<file path="src/rtl/comparator_serial.sv">
// Serial magnitude comparator: STEP bits per cycle, MSB slice first, signed or unsigned.
// Define COMPARATOR_SERIAL_EARLY_EXIT_EN to finish on the first differing slice; otherwise latency is always S.
module comparator_serial #(
  parameter int N    = 16,
  parameter int STEP = 4
) (
  input  logic         i_clock,
  input  logic         i_reset_n,
  input  logic         i_valid,
  output logic         o_ready,
  input  logic [N-1:0] i_left,
  input  logic [N-1:0] i_right,
  input  logic         i_signed,
  output logic         o_valid,
  input  logic         i_ready,
  output logic         o_greater,
  output logic         o_equal,
  output logic         o_less,
  output logic         o_greater_equal,
  output logic         o_not_equal,
  output logic         o_less_equal,
  output logic         o_busy
);

  localparam int S  = N / STEP;
  localparam int CW = (S > 1) ? $clog2(S) : 1;

  localparam logic [CW-1:0]   CNT_LAST = CW'(S - 1);
  localparam logic [STEP-1:0] MSB_FLIP = STEP'(1) << (STEP - 1);

  localparam logic [1:0] ST_IDLE    = 2'd0;
  localparam logic [1:0] ST_COMPARE = 2'd1;
  localparam logic [1:0] ST_DONE    = 2'd2;

  logic [1:0]    state_q, state_d;
  logic          valid_q, valid_d;
  logic          gt_q, gt_d;
  logic          eq_q, eq_d;
  logic          lt_q, lt_d;
  logic          ge_q, ge_d;
  logic          ne_q, ne_d;
  logic          le_q, le_d;

  logic [N-1:0]  left_q, left_d;
  logic [N-1:0]  right_q, right_d;
  logic          signed_q, signed_d;
  logic [CW-1:0] cnt_q, cnt_d;
`ifndef COMPARATOR_SERIAL_EARLY_EXIT_EN
  // First differing slice's verdict, held while the remaining slices drain.
  logic          dec_q, dec_d;
  logic          dec_gt_q, dec_gt_d;
`endif

  logic            first_slice;
  logic [STEP-1:0] slice_l;
  logic [STEP-1:0] slice_r;
  logic            slice_gt;
  logic            slice_lt;
  logic            slice_ne;
  logic            fin;
  logic            fin_gt;
  logic            fin_lt;
  logic            shift_en;

  // Flipping both sign bits maps two's-complement order onto unsigned order.
  assign first_slice = (cnt_q == CNT_LAST);
  assign slice_l     = left_q[N-1 -: STEP]  ^ ((first_slice && signed_q) ? MSB_FLIP : '0);
  assign slice_r     = right_q[N-1 -: STEP] ^ ((first_slice && signed_q) ? MSB_FLIP : '0);
  assign slice_gt    = (slice_l > slice_r);
  assign slice_lt    = (slice_l < slice_r);
  assign slice_ne    = slice_gt | slice_lt;

  // NOTE: every signal assigned here gets a default first, so no path leaves one unassigned and no latch is inferred.
  always_comb begin
    state_d  = state_q;
    valid_d  = valid_q;
    gt_d     = gt_q;
    eq_d     = eq_q;
    lt_d     = lt_q;
    ge_d     = ge_q;
    ne_d     = ne_q;
    le_d     = le_q;
    left_d   = left_q;
    right_d  = right_q;
    signed_d = signed_q;
    cnt_d    = cnt_q;
`ifndef COMPARATOR_SERIAL_EARLY_EXIT_EN
    dec_d    = dec_q;
    dec_gt_d = dec_gt_q;
`endif
    fin      = 1'b0;
    fin_gt   = 1'b0;
    fin_lt   = 1'b0;
    shift_en = 1'b0;

    case (state_q)
      ST_IDLE: begin
        if (i_valid) begin
          left_d   = i_left;
          right_d  = i_right;
          signed_d = i_signed;
          cnt_d    = CNT_LAST;
`ifndef COMPARATOR_SERIAL_EARLY_EXIT_EN
          dec_d    = 1'b0;
`endif
          state_d  = ST_COMPARE;
        end
      end

      ST_COMPARE: begin
`ifdef COMPARATOR_SERIAL_EARLY_EXIT_EN
        if (slice_ne) begin
          fin    = 1'b1;
          fin_gt = slice_gt;
          fin_lt = slice_lt;
        end else if (cnt_q == '0) begin
          fin = 1'b1;
        end else begin
          shift_en = 1'b1;
        end
`else
        if (!dec_q && slice_ne) begin
          dec_d    = 1'b1;
          dec_gt_d = slice_gt;
        end
        if (cnt_q == '0) begin
          fin = 1'b1;
          if (dec_q) begin
            fin_gt = dec_gt_q;
            fin_lt = !dec_gt_q;
          end else begin
            fin_gt = slice_gt;
            fin_lt = slice_lt;
          end
        end else begin
          shift_en = 1'b1;
        end
`endif
      end

      ST_DONE: begin
        if (i_ready) begin
          state_d = ST_IDLE;
          valid_d = 1'b0;
        end
      end

      default: state_d = ST_IDLE;
    endcase

    if (shift_en) begin
      left_d  = left_q << STEP;
      right_d = right_q << STEP;
      cnt_d   = cnt_q - CW'(1);
    end

    if (fin) begin
      state_d = ST_DONE;
      valid_d = 1'b1;
      gt_d    = fin_gt;
      lt_d    = fin_lt;
      eq_d    = !(fin_gt | fin_lt);
      ge_d    = !fin_lt;
      ne_d    = fin_gt | fin_lt;
      le_d    = !fin_gt;
    end
  end

  // NOTE: sequential state uses non-blocking assignments so every register samples pre-edge values.
  always_ff @(posedge i_clock) begin
    if (!i_reset_n) begin
      state_q <= ST_IDLE;
      valid_q <= 1'b0;
      gt_q    <= 1'b0;
      eq_q    <= 1'b0;
      lt_q    <= 1'b0;
      ge_q    <= 1'b0;
      ne_q    <= 1'b0;
      le_q    <= 1'b0;
    end else begin
      state_q <= state_d;
      valid_q <= valid_d;
      gt_q    <= gt_d;
      eq_q    <= eq_d;
      lt_q    <= lt_d;
      ge_q    <= ge_d;
      ne_q    <= ne_d;
      le_q    <= le_d;
    end
  end

  // NOTE: operand datapath is loaded on every accept before use, so it carries no reset.
  always_ff @(posedge i_clock) begin
    left_q   <= left_d;
    right_q  <= right_d;
    signed_q <= signed_d;
    cnt_q    <= cnt_d;
`ifndef COMPARATOR_SERIAL_EARLY_EXIT_EN
    dec_q    <= dec_d;
    dec_gt_q <= dec_gt_d;
`endif
  end

  assign o_ready         = (state_q == ST_IDLE);
  assign o_busy          = (state_q == ST_COMPARE);
  assign o_valid         = valid_q;
  assign o_greater       = gt_q;
  assign o_equal         = eq_q;
  assign o_less          = lt_q;
  assign o_greater_equal = ge_q;
  assign o_not_equal     = ne_q;
  assign o_less_equal    = le_q;

endmodule

</file>
<file path="config.mk">
export PLATFORM = ihp-sg13g2
export DESIGN_NAME = comparator_serial
export DESIGN_NICKNAME = d
export VERILOG_FILES = /design/src/rtl/comparator_serial.sv
export SDC_FILE = /design/constraint.sdc
export NUM_CORES = 1
export LEC_CHECK = 0
export BUFFER_PORTS_ARGS = -buffer_cell sg13g2_buf_2
export CAP_MARGIN = 20
export CORE_UTILIZATION = 45
export DETAILED_ROUTE_END_ITERATION = 10
export MAX_ROUTING_LAYER = Metal4
export PLACE_DENSITY = 0.73
export SLEW_MARGIN = 15
export SYNTH_ARGS = -nofsm -noshare
export SYNTH_HDL_FRONTEND = slang
export SYNTH_SLANG_ARGS = --single-unit
</file>
<file path="constraint.sdc">
create_clock -name i_clock -period 1.59 [get_ports i_clock]
set_clock_uncertainty 0.1 [all_clocks]
set_input_delay 0 -clock i_clock [delete_from_list [all_inputs] [get_ports i_clock]]
set_output_delay 0 -clock i_clock [all_outputs]
set_load 0.02 [all_outputs]
</file>
==> run_results.csv, run 1 <==
group,metric,value,unit
outcome,status,"finished, final reports clean",
sta,fin_crit_sh,82.3,%
job,drv_cap,0,
logic_synthesis,synth.yosys.seq_area_share,58.8,%
clock_network,numCtsBuffers,9,
logic_synthesis,synth_seq_cells,46,
grt,grt.total_usage,8.94,%
logic_synthesis,yosysMostFrequentCell,"nand2_1",
clock_network,htree_levels,3,
cells_and_area,fin_util,63.7,%
cells_and_area,fillers,433,
worst_setup_path,cp.required,1600,ps
logic_synthesis,synthTopCellsByCount,"67 x nand2_1, 46 x dfrbpq_1, 24 x a22oi_1",
sta,whs,191,ps
worst_setup_path,cpMostUsedCell,"buf_1",
power,powerDensity,602,nW/um^2
routing,drc,0,
floorplan,start_util,46.1,%
place,place_congestion,0.593,
routing,drt_iter0_markers,96,
sta,slew_violations,0,
clock_network,post_cts_resized,0,
clock_network,clk_pin_slew,40,ps
floorplan,nWellTaps,0,
clock_network,insertion_delay,230,ps
cells_and_area,multi_input_area,1430,um^2
worst_setup_path,crit_path_end_kind,"flip-flop",
worst_setup_path,critical_path.slowest_cell,"dfrbpq_1",
routing,wire_per_inst,19.8,um
logic_synthesis,synth_cell_type_count,29,
clock_network,cts_tree,"built",
grt,grt_max_degree,9,
floorplan,core_area,8320,um^2
cells_and_area,diodes,0,
sta,rsz0062_at_grt,"false",
floorplan,fp.dieH,127,um
grt,grt_pass1_vias,1952,
cells_and_area,final_layout_size_suffix_gt1_share,17.1,%
worst_setup_path,worstSetupStartpointType,"flip-flop",
min_path,min_path_type,"reg2reg",
logic_synthesis,syn_inst,221,
sta,hold_violations,0,
routing,firstDrtPassIters,4,
floorplan,row_count,24,
worst_setup_path,max_stage_delay,200,ps
floorplan,die_width,127,um
logic_synthesis,synth_area,3830,um^2
grt,antenna_found_initial,0,
logic_synthesis,yosysTopAreaCell,"dfrbpq_1",
sta,drv_fanout,0,
power,finalPower,3.19,mW
logic_synthesis,synth.top_cells.by_area,"dfrbpq_1 59%, nand2_1 13%, a22oi_1 6.8%",
logic_synthesis,synth_ff_type,"dfrbpq_1",
place,io_buffers,45,
floorplan,io_pins,46,
worst_setup_path,crit_chain,"nand2b_2 > nor2_2 > buf_1 > buf_1 > a22oi_1 > nand2_1",
place,dp_hpwl,5.18,mm
cells_and_area,final_nets,399,
sta,setup_violations,0,
routing,routed_wl,7.16,mm
routing,vias_per_cell,5.12,
sta,max_freq,765,MHz
logic_synthesis,yosysWarnings,1,
power,leakage,222,nW
sta,slew_headroom,92.6,%
cells_and_area,syn2layout_area_growth,38.3,%
logic_synthesis,avgSynthCellArea,17.3,um^2
worst_setup_path,critical_path_class,"reg2reg",
power,ir_drop,4240,uV
clock_network,clockRootBuffer,"buf_4",
worst_setup_path,cp.arrival,1320,ps
sta,setup_tns,0,ps
worst_setup_path,worstPathMaxFanout,8,
clock_network,clk_path_buf_depth,2,
grt,globalRouteOverflowTotal,0,
logic_synthesis,synth_top_cell_area_share,58.8,%
worst_setup_path,crit_buf_inv,2,
grt,grt_pass1_wl,11.4,mm
worst_setup_path,critPathTopFamily,"buffers and inverters",
sta,layout_min_cycle_time,1310,ps
sta,tightest_slew,185,ps
routing,vias,1855,
floorplan,die-area,16200,um^2
clock_network,cts_sinks,46,
routing,ant_nets,0,
cells_and_area,seq_area,2250,um^2
## path summary, 6_finish.rpt
check             cells after the start  slack, ps               endpoint                    start
hold reg to reg                       2        190   left_q[10]$_DFFE_PP_     left_q[10]$_DFFE_PP_
setup / recovery                      6        280  right_q[11]$_DFFE_PP_  state_q[1]$_SDFFE_PN0P_
setup reg to reg                      6        280  right_q[11]$_DFFE_PP_  state_q[1]$_SDFFE_PN0P_
hold / removal                        2        190   left_q[10]$_DFFE_PP_     left_q[10]$_DFFE_PP_
## state kept, by name, indices dropped and copies added, names as in the netlist
name / cells
o_equal: 1
o_less: 1
dec_gt_q: 1
o_not_equal: 1
o_less_equal: 1
state_q: 2
signed_q: 1
o_greater_equal: 1
left_q: 16
right_q: 16
cnt_q: 2
o_valid: 1
dec_q: 1
o_greater: 1
## tightest hold or removal path, stage by stage, from the launching register on
cell	delay (ps)
dfrbpq_1	180
nand2_1	40
nand2_1	40
## where the power goes
| part | internal [mW] | switching [mW] |
|---|---|---|
| combinational | 0.300 | 0.316 |
| clock | 0.212 | 0.247 |
| sequential | 1.98 | 0.137 |
| total | 2.49 | 0.700 |
## layout by cell type, fill, tap and decap left out, types with 4 or more instances in the layout
cell type | Yosys | layout
a22oi_1 | 24 | 24
buf_1 | 3 | 14
inv_1 | 6 | 8
buf_2 | 6 | 45
dlygate4sd3_1 | 0 | 36
nand2b_1 | 7 | 7
buf_4 | 0 | 9
tiehi | 1 | 46
nor2_1 | 6 | 6
o21ai_1 | 10 | 10
a21oi_1 | 16 | 16
dfrbpq_1 | 46 | 46
nand2_1 | 67 | 67
nor2_2 | 4 | 4
## cell type report
cell class              count  area share (%)
flip-flops and latches     46            42.5
tie cells                  46            6.30
inverters                   7           0.822
clock inverters             2           0.205
multi-input cells         157            27.0
clock buffers               9            2.47
repair buffers             95            20.7
## metal layers
metal / share of wire, % / track usage (%) / vias up / routed length, um
Metal1: - / - / 1028 / -
Metal2: 57 / 17.3 / 792 / 4100
Metal3: 40 / 9.22 / 35 / 2850
Metal4: 2.8 / 0.208 / 0 / 204
Metal5: 0 / - / - / 0
## repair_timing
action,CTS,global route
setup buffers,0,0
hold buffers,36,0
endpoints found under the hold margin,44,0
## logic make-up after synthesis
group | Yosys count | share of synthesized area, %
buf+inv | 17 | 3.74
xor+xnor | 3 | 1.14
mux | 3 | 1.42
other cells | 1 | 0.189
simple gates | 97 | 20.3
flops | 46 | 58.8
compound gates | 54 | 14.4
## metrics by stage
| stage | std cells | setup WS, ps | cell area [um^2] |
|---|---|---|---|
| 3_5_place_dp | 315 | 298 | 4570 |
| 5_1_grt | 362 | 156 | 5300 |
| 2_1_floorplan | 266 | 548 | 4160 |
| 6_report | 362 | 282 | 5300 |
| 4_1_cts | 362 | 266 | 5300 |
| 3_3_place_gp | 315 | 337 | 4570 |
No activity file was read; power rests on OpenSTA's default activity.
==> inputs of run 2 (changes only) <==
--- a/config.mk
+++ b/config.mk
@@ -5,12 +5,13 @@
 export SDC_FILE = /design/constraint.sdc
 export NUM_CORES = 1
 export LEC_CHECK = 0
+export ABC_AREA = 1
 export BUFFER_PORTS_ARGS = -buffer_cell sg13g2_buf_2
 export CAP_MARGIN = 20
 export CORE_UTILIZATION = 45
 export DETAILED_ROUTE_END_ITERATION = 10
 export MAX_ROUTING_LAYER = Metal4
-export PLACE_DENSITY = 0.73
+export PLACE_DENSITY = 0.76
 export SLEW_MARGIN = 15
 export SYNTH_ARGS = -nofsm -noshare
 export SYNTH_HDL_FRONTEND = slang
==> constraint.sdc (replaced) <==
create_clock -name i_clock -period 1.1 [get_ports i_clock]
set_clock_uncertainty 0.1 [all_clocks]
set_input_delay 0 -clock i_clock [delete_from_list [all_inputs] [get_ports i_clock]]
set_output_delay 0 -clock i_clock [all_outputs]
set_load 0.02 [all_outputs]
==> run_results.csv, run 2 <==
group,metric,value,unit
logic_synthesis,synth_area,3760,um^2
routing,wl_metal2,4.31,mm
routing,drt_iter0_markers,125,
sta,fin_crit_sh,94.9,%
logic_synthesis,yosysTopAreaCell,"dfrbpq_1",
routing,firstDrtPassIters,4,
logic_synthesis,synthTopCellsByCount,"46 x dfrbpq_1, 36 x inv_1, 36 x o21ai_1",
clock_network,clockRootBuffer,"buf_4",
outcome,status,"finished, final reports clean",
place,dp_cells,329,
sta,drv_fanout,0,
routing,vias_per_cell,5.05,
cells_and_area,syn2layout_area_growth,45.1,%
grt,grt_pass1_vias,1922,
sta,setup_violations,0,
power,seqPwrFrac,65.3,%
clock_network,htree_levels,3,
worst_setup_path,worstSetupStartpointType,"flip-flop",
grt,grt_max_degree,9,
logic_synthesis,avgSynthCellArea,17.0,um^2
power,comb_power_share,17.6,%
logic_synthesis,synth.top_cells.by_area,"dfrbpq_1 60%, o21ai_1 8.7%, a22oi_1 6.9%",
floorplan,fp.dieH,126,um
place,post_dp_cell_area,4650,um^2
min_path,holdPathStages,4,
routing,drc,0,
routing,metal3RoutedLength,3.02,mm
power,p_sw,0.899,mW
logic_synthesis,synth_cell_type_count,25,
place,place_congestion,0.619,
logic_synthesis,yosysWarnings,1,
place,io_buffers,45,
floorplan,io_pins,46,
cells_and_area,layout_common_cells,"54 x buf_2, 46 x tiehi, 41 x dfrbpq_1, 37 x inv_1, 36 x o21ai_1",
logic_synthesis,synth_seq_cells,46,
cells_and_area,final_nets,412,
logic_synthesis,syn_inst,222,
sta,slew_violations,0,
logic_synthesis,synth_ff_type,"dfrbpq_1",
grt,grt.total_usage,9.48,%
power,leakage,193,nW
power,p_sw_share,21.1,%
power,powerDensity,782,nW/um^2
place,dp_hpwl,5.41,mm
floorplan,start_util,47.7,%
power,pwr-share-clk,17.2,%
routing,vias,1919,
floorplan,die-area,16000,um^2
worst_setup_path,worstPathMaxFanout,8,
logic_synthesis,synth_top_cell_area_share,59.9,%
sta,tightest_slew,186,ps
clock_network,clk_pin_slew,50,ps
worst_setup_path,cp.required,1110,ps
floorplan,die_width,126,um
sta,hold_violations,0,
grt,grt_pass1_wl,11.8,mm
worst_setup_path,critical_path_class,"reg2reg",
routing,wl_metal4,178,um
clock_network,clk_path_buf_depth,2,
routing,routed_wl,7.51,mm
worst_setup_path,r2r_cells,9,
floorplan,nWellTaps,0,
cells_and_area,finalInstanceArea,5460,um^2
sta,slew_headroom,92.6,%
cells_and_area,diodes,0,
sta,rsz0062_at_grt,"true",
power,ir_drop,23300,uV
worst_setup_path,crit_path_end_kind,"flip-flop",
sta,layout_min_cycle_time,1040,ps
clock_network,insertion_delay,230,ps
sta,max_freq,958,MHz
min_path,min_path_type,"in2reg",
clock_network,cts_sinks,46,
sta,whs,26.3,ps
clock_network,numCtsBuffers,9,
cells_and_area,final_common_cell,"buf_2",
cells_and_area,final_layout_size_suffix_gt1_share,23.7,%
floorplan,row_count,23,
logic_synthesis,yosysMostFrequentCell,"dfrbpq_1",
floorplan,core_area,7890,um^2
grt,antenna_found_initial,0,
sta,setup_tns,0,ps
cells_and_area,fillers,367,
worst_setup_path,cp.arrival,1060,ps
routing,ant_nets,0,
power,p_int,3.37,mW
routing,wire_per_inst,19.8,um
cells_and_area,final_cells,380,
job,drv_cap,0,
cells_and_area,reg_top3,"left_q: 16 flops, right_q: 16 flops",
logic_synthesis,synth.yosys.seq_area_share,59.9,%
grt,globalRouteOverflowTotal,0,
clock_network,cts_tree,"built",
run 2: worst paths after layout:
kind,startpoint,to,slack [ps]
setup reg to reg,state_q[0]$_SDFFE_PP0P_,left_q[0]$_SDFFE_PP0P_,60
hold reg to reg,right_q[0]$_SDFFE_PP0P_,right_q[0]$_SDFFE_PP0P_,200
setup / recovery,state_q[0]$_SDFFE_PP0P_,left_q[0]$_SDFFE_PP0P_,60
hold / removal,i_valid,left_q[0]$_SDFFE_PP0P_,30
run 2: metrics by stage:
stage / power, mW / util, % / worst slack [ps]
floorplan: 3.21 / - / 4.95
global placement: 3.40 / 59.0 / 69.1
detailed placement: 3.43 / 59.0 / 30.5
CTS: 4.24 / 68.5 / 8.89
global route: 4.47 / 69.2 / -10.5
finish: 4.27 / 69.2 / 55.6
run 2: power groups by stage:
stage	sequential (mW)	combinational, mW	clock [mW]
floorplan	2.77	0.439	0
global placement	2.79	0.609	0
detailed placement	2.80	0.627	0
CTS	2.77	0.706	0.757
global route	2.81	0.842	0.824
finish	2.78	0.750	0.733
run 2: area by class of cell:
type,count,area [um^2],area share [%]
Sequential cell,46,2260,41.4
Multi-Input combinational cell,128,1230,22.5
Timing Repair Buffer,104,1220,22.3
Tie cell,46,334,6.11
Inverter,40,238,4.35
Clock buffer,14,167,3.06
Clock inverter,2,10.9,0.199
run 2: critical path, cell delays in order, from the launching register on:
cell,delay (ps)
dfrbpq_2,200
inv_2,40
nor2_2,70
inv_2,40
nor2_2,90
buf_8,100
inv_2,70
buf_2,110
o21ai_1,60
a21oi_1,50
run 2: logic make-up after synthesis:
group / Yosys count / share of synthesized area [%]
multiplexers: 1 / 0.482
AND/OR/NAND/NOR: 47 / 10.3
AO/OA/AOI/OAI: 78 / 20.0
buffers and inverters: 47 / 8.30
other: 1 / 0.193
XOR/XNOR: 2 / 0.772
flip-flops: 46 / 59.9
run 2: per-layer routing:
metal | vias to the layer above | track usage (%) | part of all wire [%]
Metal1 | 1051 | - | -
Metal3 | 34 | 9.82 | 40
Metal5 | - | - | 0
Metal4 | 0 | 0 | 2.4
Metal2 | 834 | 18.5 | 57
run 2: repair_timing:
action                                  in CTS  in global routing
hold endpoints to repair                    42                  0
gates resized for setup                      0                 19
endpoints found under the setup margin       0                 30
setup buffers                                0                  0
hold buffers                                35                  0
